==> src/rtl/pipelined_adder_n.sv <==
// Pipelined ripple-carry adder: WIDTH bits split into STAGES registered ripple slices with a valid/ready handshake.
// Optional macro PIPELINED_ADDER_SUB_EN adds a per-vector SUB input (A - B - borrow).
module pipelined_adder_n #(
    parameter int WIDTH  = 64,
    parameter int STAGES = 4
) (
    input  logic             clk,
    input  logic             rst_n,
    input  logic             in_valid,
    output logic             in_ready,
    input  logic [WIDTH-1:0] a,
    input  logic [WIDTH-1:0] b,
    input  logic             c_in,
`ifdef PIPELINED_ADDER_SUB_EN
    input  logic             sub,
`endif
    output logic             out_valid,
    input  logic             out_ready,
    output logic [WIDTH-1:0] sum,
    output logic             c_out,
    output logic             ovf
);

    localparam int W = WIDTH / STAGES;

    // Result of one slice: running sum, carry out of the slice, and carry into bit WIDTH-1.
    typedef struct packed {
        logic [WIDTH-1:0] sum;
        logic             cout;
        logic             cmsb;
    } slice_t;

    // Ripple chain over slice s; bits below the slice come from the registered lower partial sum.
    function automatic slice_t add_slice(input logic [WIDTH-1:0] x,
                                         input logic [WIDTH-1:0] y,
                                         input logic [WIDTH-1:0] lower,
                                         input logic             cin,
                                         input int               s);
        slice_t r;
        logic   c;
        logic   h;
        int     k;
        r.sum  = lower;
        r.cmsb = 1'b0;
        c      = cin;
        for (int i = 0; i < W; i++) begin
            k        = s * W + i;
            h        = x[k] ^ y[k];
            r.sum[k] = h ^ c;
            if (k == WIDTH - 1) r.cmsb = c;
            c        = (x[k] & y[k]) | (h & c);
        end
        r.cout = c;
        return r;
    endfunction

    logic             en;
    logic [WIDTH-1:0] b_eff;
    logic             cin_eff;

`ifdef PIPELINED_ADDER_SUB_EN
    // Subtraction is folded into the operands at entry, so the inverted B riding the skew
    // registers carries each vector's mode down the pipeline.
    assign b_eff   = sub ? ~b : b;
    assign cin_eff = c_in ^ sub;
`else
    assign b_eff   = b;
    assign cin_eff = c_in;
`endif

    logic [STAGES-1:0] vld_q;
    logic [STAGES-1:0] cy_q;
    logic [WIDTH-1:0]  sum_q [STAGES];
    logic              ovf_q;
    slice_t            nxt   [STAGES];

    // The whole pipeline advances together; a stalled output freezes every stage.
    assign en       = out_ready | ~out_valid;
    assign in_ready = en;

    if (STAGES == 1) begin : g_flat
        always_comb nxt[0] = add_slice(a, b_eff, '0, cin_eff, 0);
    end else begin : g_pipe
        logic [WIDTH-1:0] a_q [STAGES-1];
        logic [WIDTH-1:0] b_q [STAGES-1];

        // Operand skew: upper slices wait here until their turn in the ripple.
        always_ff @(posedge clk or negedge rst_n) begin
            if (!rst_n) begin
                for (int s = 0; s < STAGES - 1; s++) begin
                    a_q[s] <= '0;
                    b_q[s] <= '0;
                end
            end else if (en) begin
                a_q[0] <= a;
                b_q[0] <= b_eff;
                for (int s = 1; s < STAGES - 1; s++) begin
                    a_q[s] <= a_q[s-1];
                    b_q[s] <= b_q[s-1];
                end
            end
        end

        always_comb begin
            nxt[0] = add_slice(a, b_eff, '0, cin_eff, 0);
            for (int s = 1; s < STAGES; s++) begin
                nxt[s] = add_slice(a_q[s-1], b_q[s-1], sum_q[s-1], cy_q[s-1], s);
            end
        end
    end

    // NOTE: non-blocking assignments let every stage sample its predecessor's old value,
    // and these small register arrays are reset explicitly because SUM must read 0 in reset.
    always_ff @(posedge clk or negedge rst_n) begin
        if (!rst_n) begin
            vld_q <= '0;
            cy_q  <= '0;
            ovf_q <= 1'b0;
            for (int s = 0; s < STAGES; s++) sum_q[s] <= '0;
        end else if (en) begin
            vld_q[0] <= in_valid;
            sum_q[0] <= nxt[0].sum;
            cy_q[0]  <= nxt[0].cout;
            for (int s = 1; s < STAGES; s++) begin
                vld_q[s] <= vld_q[s-1];
                sum_q[s] <= nxt[s].sum;
                cy_q[s]  <= nxt[s].cout;
            end
            ovf_q <= nxt[STAGES-1].cout ^ nxt[STAGES-1].cmsb;
        end
    end

    assign out_valid = vld_q[STAGES-1];
    assign sum       = sum_q[STAGES-1];
    assign c_out     = cy_q[STAGES-1];
    assign ovf       = ovf_q;

endmodule

==> config.mk <==
export PLATFORM = asap7
export DESIGN_NAME = pipelined_adder_n
export DESIGN_NICKNAME = d
export VERILOG_FILES = /design/src/rtl/pipelined_adder_n.sv
export SDC_FILE = /design/constraint.sdc
export NUM_CORES = 1
export LEC_CHECK = 0
export BUFFER_PORTS_ARGS = -buffer_cell BUFx2_ASAP7_75t_R
export CAP_MARGIN = 30
export CORE_MARGIN = 1.2
export CORE_UTILIZATION = 45
export CORNER = BC
export DETAILED_ROUTE_END_ITERATION = 8
export PLACE_DENSITY = 0.66
export SKIP_CTS_REPAIR_TIMING = 1
export SYNTH_ARGS = -nofsm -noshare
export SYNTH_HDL_FRONTEND = slang
export SYNTH_SLANG_ARGS = --single-unit
==> constraint.sdc <==
# times in ps, capacitances in fF
create_clock -name clk -period 1121 [get_ports clk]
set_clock_uncertainty 15 [all_clocks]
set_input_delay 112.1 -clock clk [delete_from_list [all_inputs] [get_ports clk]]
set_output_delay 112.1 -clock clk [all_outputs]
set_load 1 [all_outputs]
==> results.txt, run 1 <==
----------------------------------------------------
[Yosys]
  #FFs+latches synth ... 361
  Post-synthesis share of cell area spent on and, or, nand and nor gates ... 0.136
  Cell area after synthesis ... 235 um2
  Synth area leader ... DFFASRHQNx1_ASAP7_75t_R
  Warnings, synthesis ... 1
  Sequential share of the synthesized area ... 0.581
  Main combinational cell family by area after synthesis ... compound AO/OA/AOI/OAI gates
  Post-Synthesis Mean Instance Area ... 0.162 um2
  Gate count after technology mapping ... 1451
  Share of synthesized cell area in full adder, half adder and majority cells ... 0.0555
  Cell types occupying the most area after synthesis ... DFFASRHQNx1_ASAP7_75t_R 58%, AOI21x1_ASAP7_75t_R 6.6%, AND2x2_ASAP7_75t_R 6.3%, FAx1_ASAP7_75t_R 5.5%, OA21x2_ASAP7_75t_R 5.5%
  Yosys top cell area share ... 0.581
  Post-synthesis cell type count ... 19
  Compound-Gate Fraction of Synth Area ... 0.158
  Post-synthesis xor/xnor area fraction ... 0

[Floorplan]
  Cell Rows ... 84
  DIE WIDTH ... 25.3 um
  Total Die Area ... 639 um2
  I/O pin total ... 201
  Overall die height ... 25.3 um
  Initial core utilization ... 0.456
  Area inside the core boundary ... 517 um2

[Finish]
  Antenna diodes ... 0
  Commonest non-fill, non-tap cells in the layout ... 361 x DFFASRHQNx1_ASAP7_75t_R, 361 x TIEHIx1_ASAP7_75t_R, 221 x INVx1_ASAP7_75t_R
  Area Growth Syn to Fin ... 16.7%
  Layout cell share with drive strength beyond 1 ... 0.275
  Nets ... 2163

[STA]
  Worst max-slew margin expressed relative to the limit ... 0.273
  Highest achievable clock rate ... 1710 MHz
  Number of max-slew violations in the final report ... 0
  Endpoints failing setup ... 0
  Clock period minus worst slack ... 584 ps
  Part of the cycle the worst path needs ... 0.521
  Slew at the pin closest to its max-slew limit ... 232 ps
  Setup repair after global routing missed its margin ... false
  Fin worst setup slack ... 537 ps
  Setup TNS ... 0 ps
  Number of endpoints with negative hold slack in the final report ... 0
  Post-Route Hold Slack ... 18.0 ps

[Global route]
  Pin count of the biggest net entering global routing ... 141
  Via count of the first global-routing pass ... 12708
  Total grt overflow ... 0
  All-Layer GR Usage ... 0.0744
  First-pass GRT wire length ... 6470 um

[Detailed routing]
  Post-DR vias/cell ... 6.27
  Remaining number of nets flagged by the antenna check after routing ... 0
  Max layer used ... M5
  Number of remaining DRC errors ... 0
  M4 routed wirelength ... 371 um
  TritonRoute pass-1 iters ... 4
  Number of vias in the routed layout ... 13476
  WL M2 ... 1570 um
  Total Wirelength ... 3920 um
  Number of DRC markers after the initial detailed-route iteration ... 454
  Drt wl/cell ... 1.83 um
  Wire length on M3 ... 1870 um

[Run]
  Count of max-cap constraint violations ... 0

[Clock network]
  Maximum clock insertion buffer count ... 3
  Cell at the root of the clock tree ... BUFx8_ASAP7_75t_R
  Clk sink count ... 361
  Clk pin slew, worst setup/hold paths ... 15 ps
  CTS Buf Count ... 20
  Clock tree from TritonCTS ... done
  Insertion delay of the later-clocked pin in the worst-skew pair ... 73 ps
  # H-tree levels ... 1

[Critical path]
  Crit path arrival time ... 622 ps
  Peak per-stage delay on the critical path ... 40 ps
  Crit path max-delay cell type ... DFFASRHQNx1_ASAP7_75t_R
  Type of the worst setup path ... flop to flop
  Type of destination of the critical path ... flop
  Setup crit start ... g_pipe.a_q[48]$_DFFE_PN0P_
  Cell with the most instances on the worst path ... FAx1_ASAP7_75t_R
  Max FO, Critical Path ... 3
  Type of origin of the critical path ... flop
  Startpoint of the worst-slack reg-to-reg timing path ... g_pipe.a_q[48]$_DFFE_PN0P_
  Critical Path RT ... 1159 ps

[Placed design]
  Total half-perimeter wirelength after legalization and detailed placement ... 2630 um
  Total of buffers placed on input and output ports ... 200
  Placer congestion estimate ... 0.534
  DP Worst Slack ... 484 ps

[Power]
  Cell leakage power ... 124 nW
  Power density over the cells ... 7720 nW/um2
  Peak ir drop on the vdd network ... 1.85 mV

[Run status]
  Run status ... completed

[Worst hold path]
  Min-Delay Startpoint ... nxt[147]$_DFFE_PN0P_
  Min-delay worst type ... flop to flop

----------------------------------------------------
-- synthesized netlist by cell type, drive strengths merged --
library cell,count
OA21,126
AOI21,134
TIEHI,1
NOR3,1
AND3,1
FA,64
DFFASRHQN,361
OR3,1
BUF,79
NOR2,66
AND2,169
NAND2,126
AO21,100
INV,222
-- power by group --
part           internal, mW  leakage, nW  switching [mW]
clock network         0.183         7.46           0.168
logic                 0.416         73.5           0.448
registers             0.790         43.5           0.115
total                  1.39          124           0.732
-- flip-flops by register name, summed over array words and instances (netlist names) --
signal      count
vld_q           4
g_pipe.b_q     96
ovf             1
sum            64
g_pipe.a_q     96
nxt            96
cy_q            4
-- layer usage --
layer,global-route usage,vias up
M7,0,-
M6,0,0
M5,0.0138,0
M4,0.0245,132
M3,0.143,654
M2,0.187,7720
M1,-,4970
-- area by class of cell --
class | count | area, um2
Clock buffer | 32 | 7.38
Tie cell | 361 | 15.8
Multi-Input combinational cell | 788 | 82.3
Tap cell | 168 | 4.90
Clock inverter | 4 | 0.598
Timing Repair Buffer | 212 | 17.1
Fill cell | 2605 | 242
Inverter | 222 | 9.78
Sequential cell | 361 | 137
-- logic make-up after synthesis --
family          count (synthesis)
simple gates                  364
flops                         361
compound gates                360
buf+inv                       301
fa+ha+maj                      64
other cells                     1
-- critical path, delay by kind of cell, from the launching register on --
kind            cells  cell delay [ps]
compound gates      1               15
fa+ha+maj          16              304
buf+inv            15              187
flops               1               40
-- through the flow --
step | instance area [um2] | total power [mW] | util | cells
3_3_place_gp | 265 | 1.77 | 0.514 | 2108
2_1_floorplan | 251 | 1.65 | - | 1811
5_1_grt | 275 | 2.20 | 0.532 | 2148
6_report | 275 | 2.12 | 0.532 | 2148
4_1_cts | 274 | 2.13 | 0.530 | 2145
3_5_place_dp | 266 | 1.78 | 0.514 | 2109
-- path summary, 6_finish.rpt --
path | endpoint | slack (ps) | cells after the start
min in group asynchronous | g_pipe.b_q[100]$_DFFE_PN0P_ | 42 | 1
worst min register to register | nxt[81]$_DFFE_PN0P_ | 18 | 1
worst max register to register | sum[63]$_DFFE_PN0P_ | 537 | 32
worst min-delay path | nxt[81]$_DFFE_PN0P_ | 18 | 1
max in group asynchronous | cy_q[0]$_DFFE_PN0P_ | 882 | 3
worst max-delay path | sum[63]$_DFFE_PN0P_ | 537 | 32
Note: power is estimated with default switching activity, not from simulation.
==> run 2: changes to the inputs <==
PLACE_DENSITY = 0.68   (was 0.66)
clock period = 490 ps   (was 1121 ps; I/O delays follow)
==> run 2 against run 1 <==
  * The flow now finishes with violations (setup timing)
  * Wire length up 10%
  * Largest cell class unchanged
  * Sequential cell count is the same
  * Non-clock buffer count up 366
  * Clock power up 120%
==> results.txt, run 2 (same netlist as run 1, synthesis figures left out) <==
----------------------------------------------------
[Finish]
  Number of inserted filler cells in the final layout ... 2479 (-4.8%)
  Post-layout instance area ... 302 um2 (+9.8%)
  Most common library cell in the layout ignoring fill and taps ... BUFx2_ASAP7_75t_R
  Final Util ... 0.584 (+0.0521)
  Commonest non-fill, non-tap cells in the layout ... 547 x BUFx2_ASAP7_75t_R, 361 x DFFASRHQNx1_ASAP7_75t_R, 361 x TIEHIx1_ASAP7_75t_R
  Post-layout instance count excluding filler cells ... 2512 (+17%)
  Antenna diodes ... 0 (unchanged)
  Nets ... 2529 (+17%)
  Area Growth Syn to Fin ... 28.1%
  Layout cell share with drive strength beyond 1 ... 0.390 (+0.114)

[STA]
  Clock period minus worst slack ... 571 ps (-12.9 ps)
  Number of endpoints with negative hold slack in the final report ... 0 (unchanged)
  Post-Route Hold Slack ... 4.62 ps (-13.4 ps)
  Number of max-slew violations in the final report ... 0 (unchanged)
  Part of the cycle the worst path needs ... 1.16 (+0.644)
  Setup repair after global routing missed its margin ... true
  Fin worst setup slack ... -80.8 ps (-618 ps)
  Slew at the pin closest to its max-slew limit ... 247 ps (+14.9 ps)
  Worst max-slew margin expressed relative to the limit ... 0.227 (-0.0466)
  Highest achievable clock rate ... 1750 MHz (+2.3%)
  Endpoints failing setup ... 16 (+16)

[Critical path]
  Cell with the most instances on the worst path ... FAx1_ASAP7_75t_R
  Critical Path RT ... 529 ps (-630 ps)
  Crit path arrival time ... 610 ps (-12 ps)
  Peak per-stage delay on the critical path ... 43 ps (+4 ps)
  Type of origin of the critical path ... flop
  Crit path max-delay cell type ... DFFASRHQNx1_ASAP7_75t_R
  Type of the worst setup path ... flop to flop
  Max FO, Critical Path ... 2 (-1)
  Type of destination of the critical path ... flop

[Floorplan]
  Area inside the core boundary ... 517 um2 (unchanged)
  DIE WIDTH ... 25.3 um (unchanged)
  Cell Rows ... 84 (unchanged)
  Total Die Area ... 639 um2 (unchanged)
  I/O pin total ... 201 (unchanged)
  Overall die height ... 25.3 um (unchanged)
  Initial core utilization ... 0.456 (unchanged)

[Global route]
  Total grt overflow ... 0 (unchanged)
  First-pass GRT wire length ... 6570 um (+1.6%)
  M4 capacity usage during global routing ... 0.0242 (-0.000299)
  All-Layer GR Usage ... 0.0758 (+0.00136)
  Via count of the first global-routing pass ... 12901 (+1.5%)
  M2 demand-to-capacity share in global routing ... 0.194 (+0.00724)
  M3 global-route usage ... 0.142 (-0.000695)
  Pin count of the biggest net entering global routing ... 165 (+17%)
  Global routing's busiest layer ... M2

[Placed design]
  Placer congestion estimate ... 0.540 (+1.0%)
  Total half-perimeter wirelength after legalization and detailed placement ... 2720 um (+3.6%)
  Total of buffers placed on input and output ports ... 200 (unchanged)
  DP Worst Slack ... -91.2 ps (-575 ps)
  Dpl cell area ... 268 um2 (+0.77%)
  # placed instances ... 2128 (+0.90%)

[Clock network]
  Maximum clock insertion buffer count ... 3 (unchanged)
  Clk sink count ... 361 (unchanged)
  CTS Buf Count ... 20 (unchanged)
  Cell at the root of the clock tree ... BUFx8_ASAP7_75t_R
  Insertion delay of the later-clocked pin in the worst-skew pair ... 74 ps (about the same)
  Clk pin slew, worst setup/hold paths ... 16 ps (about the same)
  Clock tree from TritonCTS ... done
  # H-tree levels ... 1 (unchanged)

[Power]
  Internal power consumption ... 3.29 mW (+140%)
  Combinational cell fraction of total power ... 0.432 (+0.025)
  Sequential share of power ... 0.412 (-0.015)
  Power density over the cells ... 16700 nW/um2 (+120%)
  Total net switching power ... 1.74 mW (+140%)
  Net switching fraction of the power ... 0.347 (+0.00168)
  Cell leakage power ... 141 nW (+13%)
  Peak ir drop on the vdd network ... 4.77 mV (+160%)
  Share of total power in the clock network ... 0.156 (-0.010)

[Detailed routing]
  Total Wirelength ... 4320 um (+10%)
  Number of remaining DRC errors ... 0 (unchanged)
  Number of DRC markers after the initial detailed-route iteration ... 445 (-2.0%)
  Remaining number of nets flagged by the antenna check after routing ... 0 (unchanged)
  Post-DR vias/cell ... 6.00 (-4.4%)
  TritonRoute pass-1 iters ... 4 (unchanged)
  Number of vias in the routed layout ... 15073 (+12%)
  Drt wl/cell ... 1.72 um (-5.9%)

[Run]
  Count of max-cap constraint violations ... 0 (unchanged)

[Run status]
  Violated checks ... setup timing
  Run status ... finished, violations left

[Worst hold path]
  Min-delay worst type ... input port to flop

----------------------------------------------------
-- run 2: power groups by stage --
stage                     sequential, mW  combinational, mW  clock, mW
after floorplan                     2.07               1.71          0
after global placement              2.10               2.00          0
after CTS                           2.08               2.03      0.800
after detailed placement            2.10               2.02          0
final                               2.07               2.17      0.787
after global routing                2.10               2.30      0.829
-- run 2: path summary, 6_finish.rpt --
| check | startpoint | end | slack, ps | cells past startpoint |
|---|---|---|---|---|
| setup reg to reg | g_pipe.a_q[48]$_DFFE_PN0P_ | sum[63]$_DFFE_PN0P_ | -81 | 32 |
| hold reg to reg | nxt[69]$_DFFE_PN0P_ | nxt[3]$_DFFE_PN0P_ | 17 | 1 |
| max in group asynchronous | rst_n | sum[0]$_DFFE_PN0P_ | 331 | 5 |
| min in group asynchronous | rst_n | g_pipe.a_q[171]$_DFFE_PN0P_ | 6 | 4 |
| hold / removal | a[63] | g_pipe.a_q[191]$_DFFE_PN0P_ | 5 | 4 |
| setup / recovery | g_pipe.a_q[48]$_DFFE_PN0P_ | sum[63]$_DFFE_PN0P_ | -81 | 32 |
-- run 2: critical path: cells and delay by family (launching register included) --
kind / cells / cell delay [ps]
compound gates: 1 / 16
fa+ha+maj: 16 / 294
buf+inv: 15 / 180
flops: 1 / 43
-- run 2: cell type report --
cell class	instances	area, um2	share of cell area
Sequential cell	361	137	0.454
Tap cell	168	4.90	0.0162
Tie cell	361	15.8	0.0523
Inverter	222	9.84	0.0326
Timing Repair Buffer	578	44.3	0.147
Clock buffer	25	6.60	0.0219
Multi-Input combinational cell	788	82.3	0.273
Clock inverter	9	1.08	0.00358
-- run 2: layer usage --
| layer | up-vias | wire (um) |
|---|---|---|
| M4 | 108 | 400 |
| M6 | 0 | 0 |
| M2 | 8518 | 1690 |
| M1 | 5701 | - |
| M3 | 746 | 2100 |
| M7 | - | 0 |
| M5 | 0 | 129 |
-- run 2: through the flow --
stage | total power [mW] | setup TNS [ps]
3_3_place_gp | 4.10 | -910
2_1_floorplan | 3.78 | -460
4_1_cts | 4.91 | -855
3_5_place_dp | 4.12 | -980
5_1_grt | 5.22 | -1331
6_report | 5.03 | -792
==> run 3: changes to the inputs <==
PLACE_DENSITY = 0.66   (was 0.68)
clock period = 667 ps   (was 490 ps; I/O delays follow)
==> run 3 against run 2 <==
  * The run ends with slew limit unresolved
  * Final cell count decreased by 10%
  * Sequential cell count unchanged
  * Design area decreased by 6.5%
  * Sequential power decreased by 27%
  * Clock power decreased by 23%
  * Via count decreased by 7.4%
  * Worst hold slack got worse by 4.0 ps
  * Combinational power decreased by 33%
  * Maximum frequency decreased by 1.8%
  * Critical endpoint unchanged
  * Highest routed layer unchanged
==> results.txt, run 3 (same netlist as run 1, synthesis figures left out) <==
----------------------------------------------------
[Run status]
  Run status ... finished, violations left
  Violated checks ... slew limit

[Detailed routing]
  Number of remaining DRC errors ... 0 (unchanged)
  TritonRoute pass-1 iters ... 3 (-1)
  Wire length on M3 ... 1910 um (-9.1%)
  Post-DR vias/cell ... 6.20 (+3.4%)
  WL M2 ... 1630 um (-3.3%)
  Number of vias in the routed layout ... 13954 (-7.4%)
  M4 routed wirelength ... 319 um (-20%)
  Remaining number of nets flagged by the antenna check after routing ... 0 (unchanged)
  Drt wl/cell ... 1.78 um (+3.6%)
  Number of DRC markers after the initial detailed-route iteration ... 326 (-27%)
  Total Wirelength ... 4000 um (-7.3%)

[STA]
  Fin worst setup slack ... 85.5 ps (+166 ps)
  Highest achievable clock rate ... 1720 MHz (-1.8%)
  Post-Route Hold Slack ... 0.597 ps (-4.03 ps)
  Number of endpoints with negative hold slack in the final report ... 0 (unchanged)
  Number of max-slew violations in the final report ... 19 (+19)
  Worst max-slew margin expressed relative to the limit ... -0.0433 (-0.270)
  Setup TNS ... 0 ps (+792 ps)
  Slew at the pin closest to its max-slew limit ... 334 ps (+86.4 ps)
  Endpoints failing setup ... 0 (-16)
  Setup repair after global routing missed its margin ... false
  Part of the cycle the worst path needs ... 0.872 (-0.293)
  Clock period minus worst slack ... 582 ps (+10.7 ps)

[Power]
  Peak ir drop on the vdd network ... 3.23 mV (-32%)
  Power density over the cells ... 12700 nW/um2 (-24%)
  Cell leakage power ... 129 nW (-8.4%)
  Final Power ... 3.59 mW (-29%)

[Finish]
  Area Growth Syn to Fin ... 19.8%
  Antenna diodes ... 0 (unchanged)
  Nets ... 2269 (-10%)
  Commonest non-fill, non-tap cells in the layout ... 361 x DFFASRHQNx1_ASAP7_75t_R, 361 x TIEHIx1_ASAP7_75t_R, 303 x BUFx2_ASAP7_75t_R
  Layout cell share with drive strength beyond 1 ... 0.310 (-0.0791)

[Clock network]
  Clk pin slew, worst setup/hold paths ... 14 ps (-2 ps)
  Insertion delay of the later-clocked pin in the worst-skew pair ... 73 ps (about the same)
  Clk sink count ... 361 (unchanged)
  Maximum clock insertion buffer count ... 3 (unchanged)
  Clock tree from TritonCTS ... done
  CTS Buf Count ... 20 (unchanged)
  Cell at the root of the clock tree ... BUFx8_ASAP7_75t_R
  # H-tree levels ... 1 (unchanged)

[Critical path]
  Type of destination of the critical path ... flop
  Setup crit start ... g_pipe.a_q[48]$_DFFE_PN0P_
  Crit path arrival time ... 619 ps (+9 ps)
  Crit path max-delay cell type ... DFFASRHQNx1_ASAP7_75t_R
  Critical Path RT ... 704 ps (+175 ps)
  Cell with the most instances on the worst path ... FAx1_ASAP7_75t_R
  CP bufs+invs ... 15 (unchanged)
  Dominant delay contributor by cell family on the critical path ... adder cells
  Type of the worst setup path ... flop to flop
  Peak per-stage delay on the critical path ... 40 ps (-3 ps)
  Type of origin of the critical path ... flop
  Max FO, Critical Path ... 3 (+1)
  Startpoint of the worst-slack reg-to-reg timing path ... g_pipe.a_q[48]$_DFFE_PN0P_

[Worst hold path]
  Min-delay worst type ... input port to async pin

[Floorplan]
  Area inside the core boundary ... 517 um2 (unchanged)
  DIE WIDTH ... 25.3 um (unchanged)
  Initial core utilization ... 0.456 (unchanged)
  I/O pin total ... 201 (unchanged)
  Overall die height ... 25.3 um (unchanged)
  Total Die Area ... 639 um2 (unchanged)
  Cell Rows ... 84 (unchanged)

[Placed design]
  Total of buffers placed on input and output ports ... 200 (unchanged)
  Total half-perimeter wirelength after legalization and detailed placement ... 2660 um (-2.4%)
  Placer congestion estimate ... 0.534 (-0.96%)
  DP Worst Slack ... 70.8 ps (+162 ps)

[Run]
  Count of max-cap constraint violations ... 0 (unchanged)

[Global route]
  Total grt overflow ... 0 (unchanged)
  Pin count of the biggest net entering global routing ... 152 (-7.9%)
  All-Layer GR Usage ... 0.0758 (about the same)
  Via count of the first global-routing pass ... 12868 (-0.26%)
  First-pass GRT wire length ... 6570 um (about the same)

----------------------------------------------------
run 3: changes by cell type in the layout (fill, tap and decap cells not counted), moves of 3 or more:
cell | previous run | this run
BUFx12_ASAP7_75t_R | 1 | 4
INVx5_ASAP7_75t_R | 3 | 0
BUFx3_ASAP7_75t_R | 19 | 6
BUFx2_ASAP7_75t_R | 547 | 303
INVx3_ASAP7_75t_R | 3 | 0
INVx1_ASAP7_75t_R | 217 | 221
INVx2_ASAP7_75t_R | 4 | 0
run 3: metrics by stage:
stage / std cells / util / cell area (um2)
after floorplan: 1811 / - / 251
after global placement: 2113 / 0.514 / 266
after detailed placement: 2114 / 0.515 / 266
after CTS: 2145 / 0.530 / 274
after global routing: 2249 / 0.546 / 282
final: 2249 / 0.546 / 282
run 3: report_power, final:
group,internal (mW),switching [mW]
Combinational,0.704,0.760
Clock,0.331,0.275
Sequential,1.33,0.193
Total,2.37,1.23
run 3: layout make-up:
class	instances	area (um2)
Timing Repair Buffer	318	24.4
Multi-Input combinational cell	788	82.3
Inverter	222	9.78
Fill cell	2611	235
Clock inverter	2	0.175
Tap cell	168	4.90
Clock buffer	29	7.83
Tie cell	361	15.8
Sequential cell	361	137
run 3: worst paths after layout:
path | endpoint | slack, ps | cells past startpoint
max in group asynchronous | g_pipe.a_q[127]$_DFFE_PN0P_ | 453 | 3
max | sum[63]$_DFFE_PN0P_ | 85 | 32
min | g_pipe.a_q[100]$_DFFE_PN0P_ | 0.6 | 2
min in group clk | g_pipe.b_q[156]$_DFFE_PN0P_ | 1 | 3
min reg2reg | nxt[29]$_DFFE_PN0P_ | 19 | 1
max reg2reg | sum[63]$_DFFE_PN0P_ | 85 | 32
run 3: metal layers:
| layer | share of wire | track usage |
|---|---|---|
| M2 | 0.41 | 0.194 |
| M3 | 0.48 | 0.144 |
| M4 | 0.080 | 0.0216 |
| M5 | 0.036 | 0.0157 |
| M6 | 0 | 0 |
| M7 | 0 | 0 |
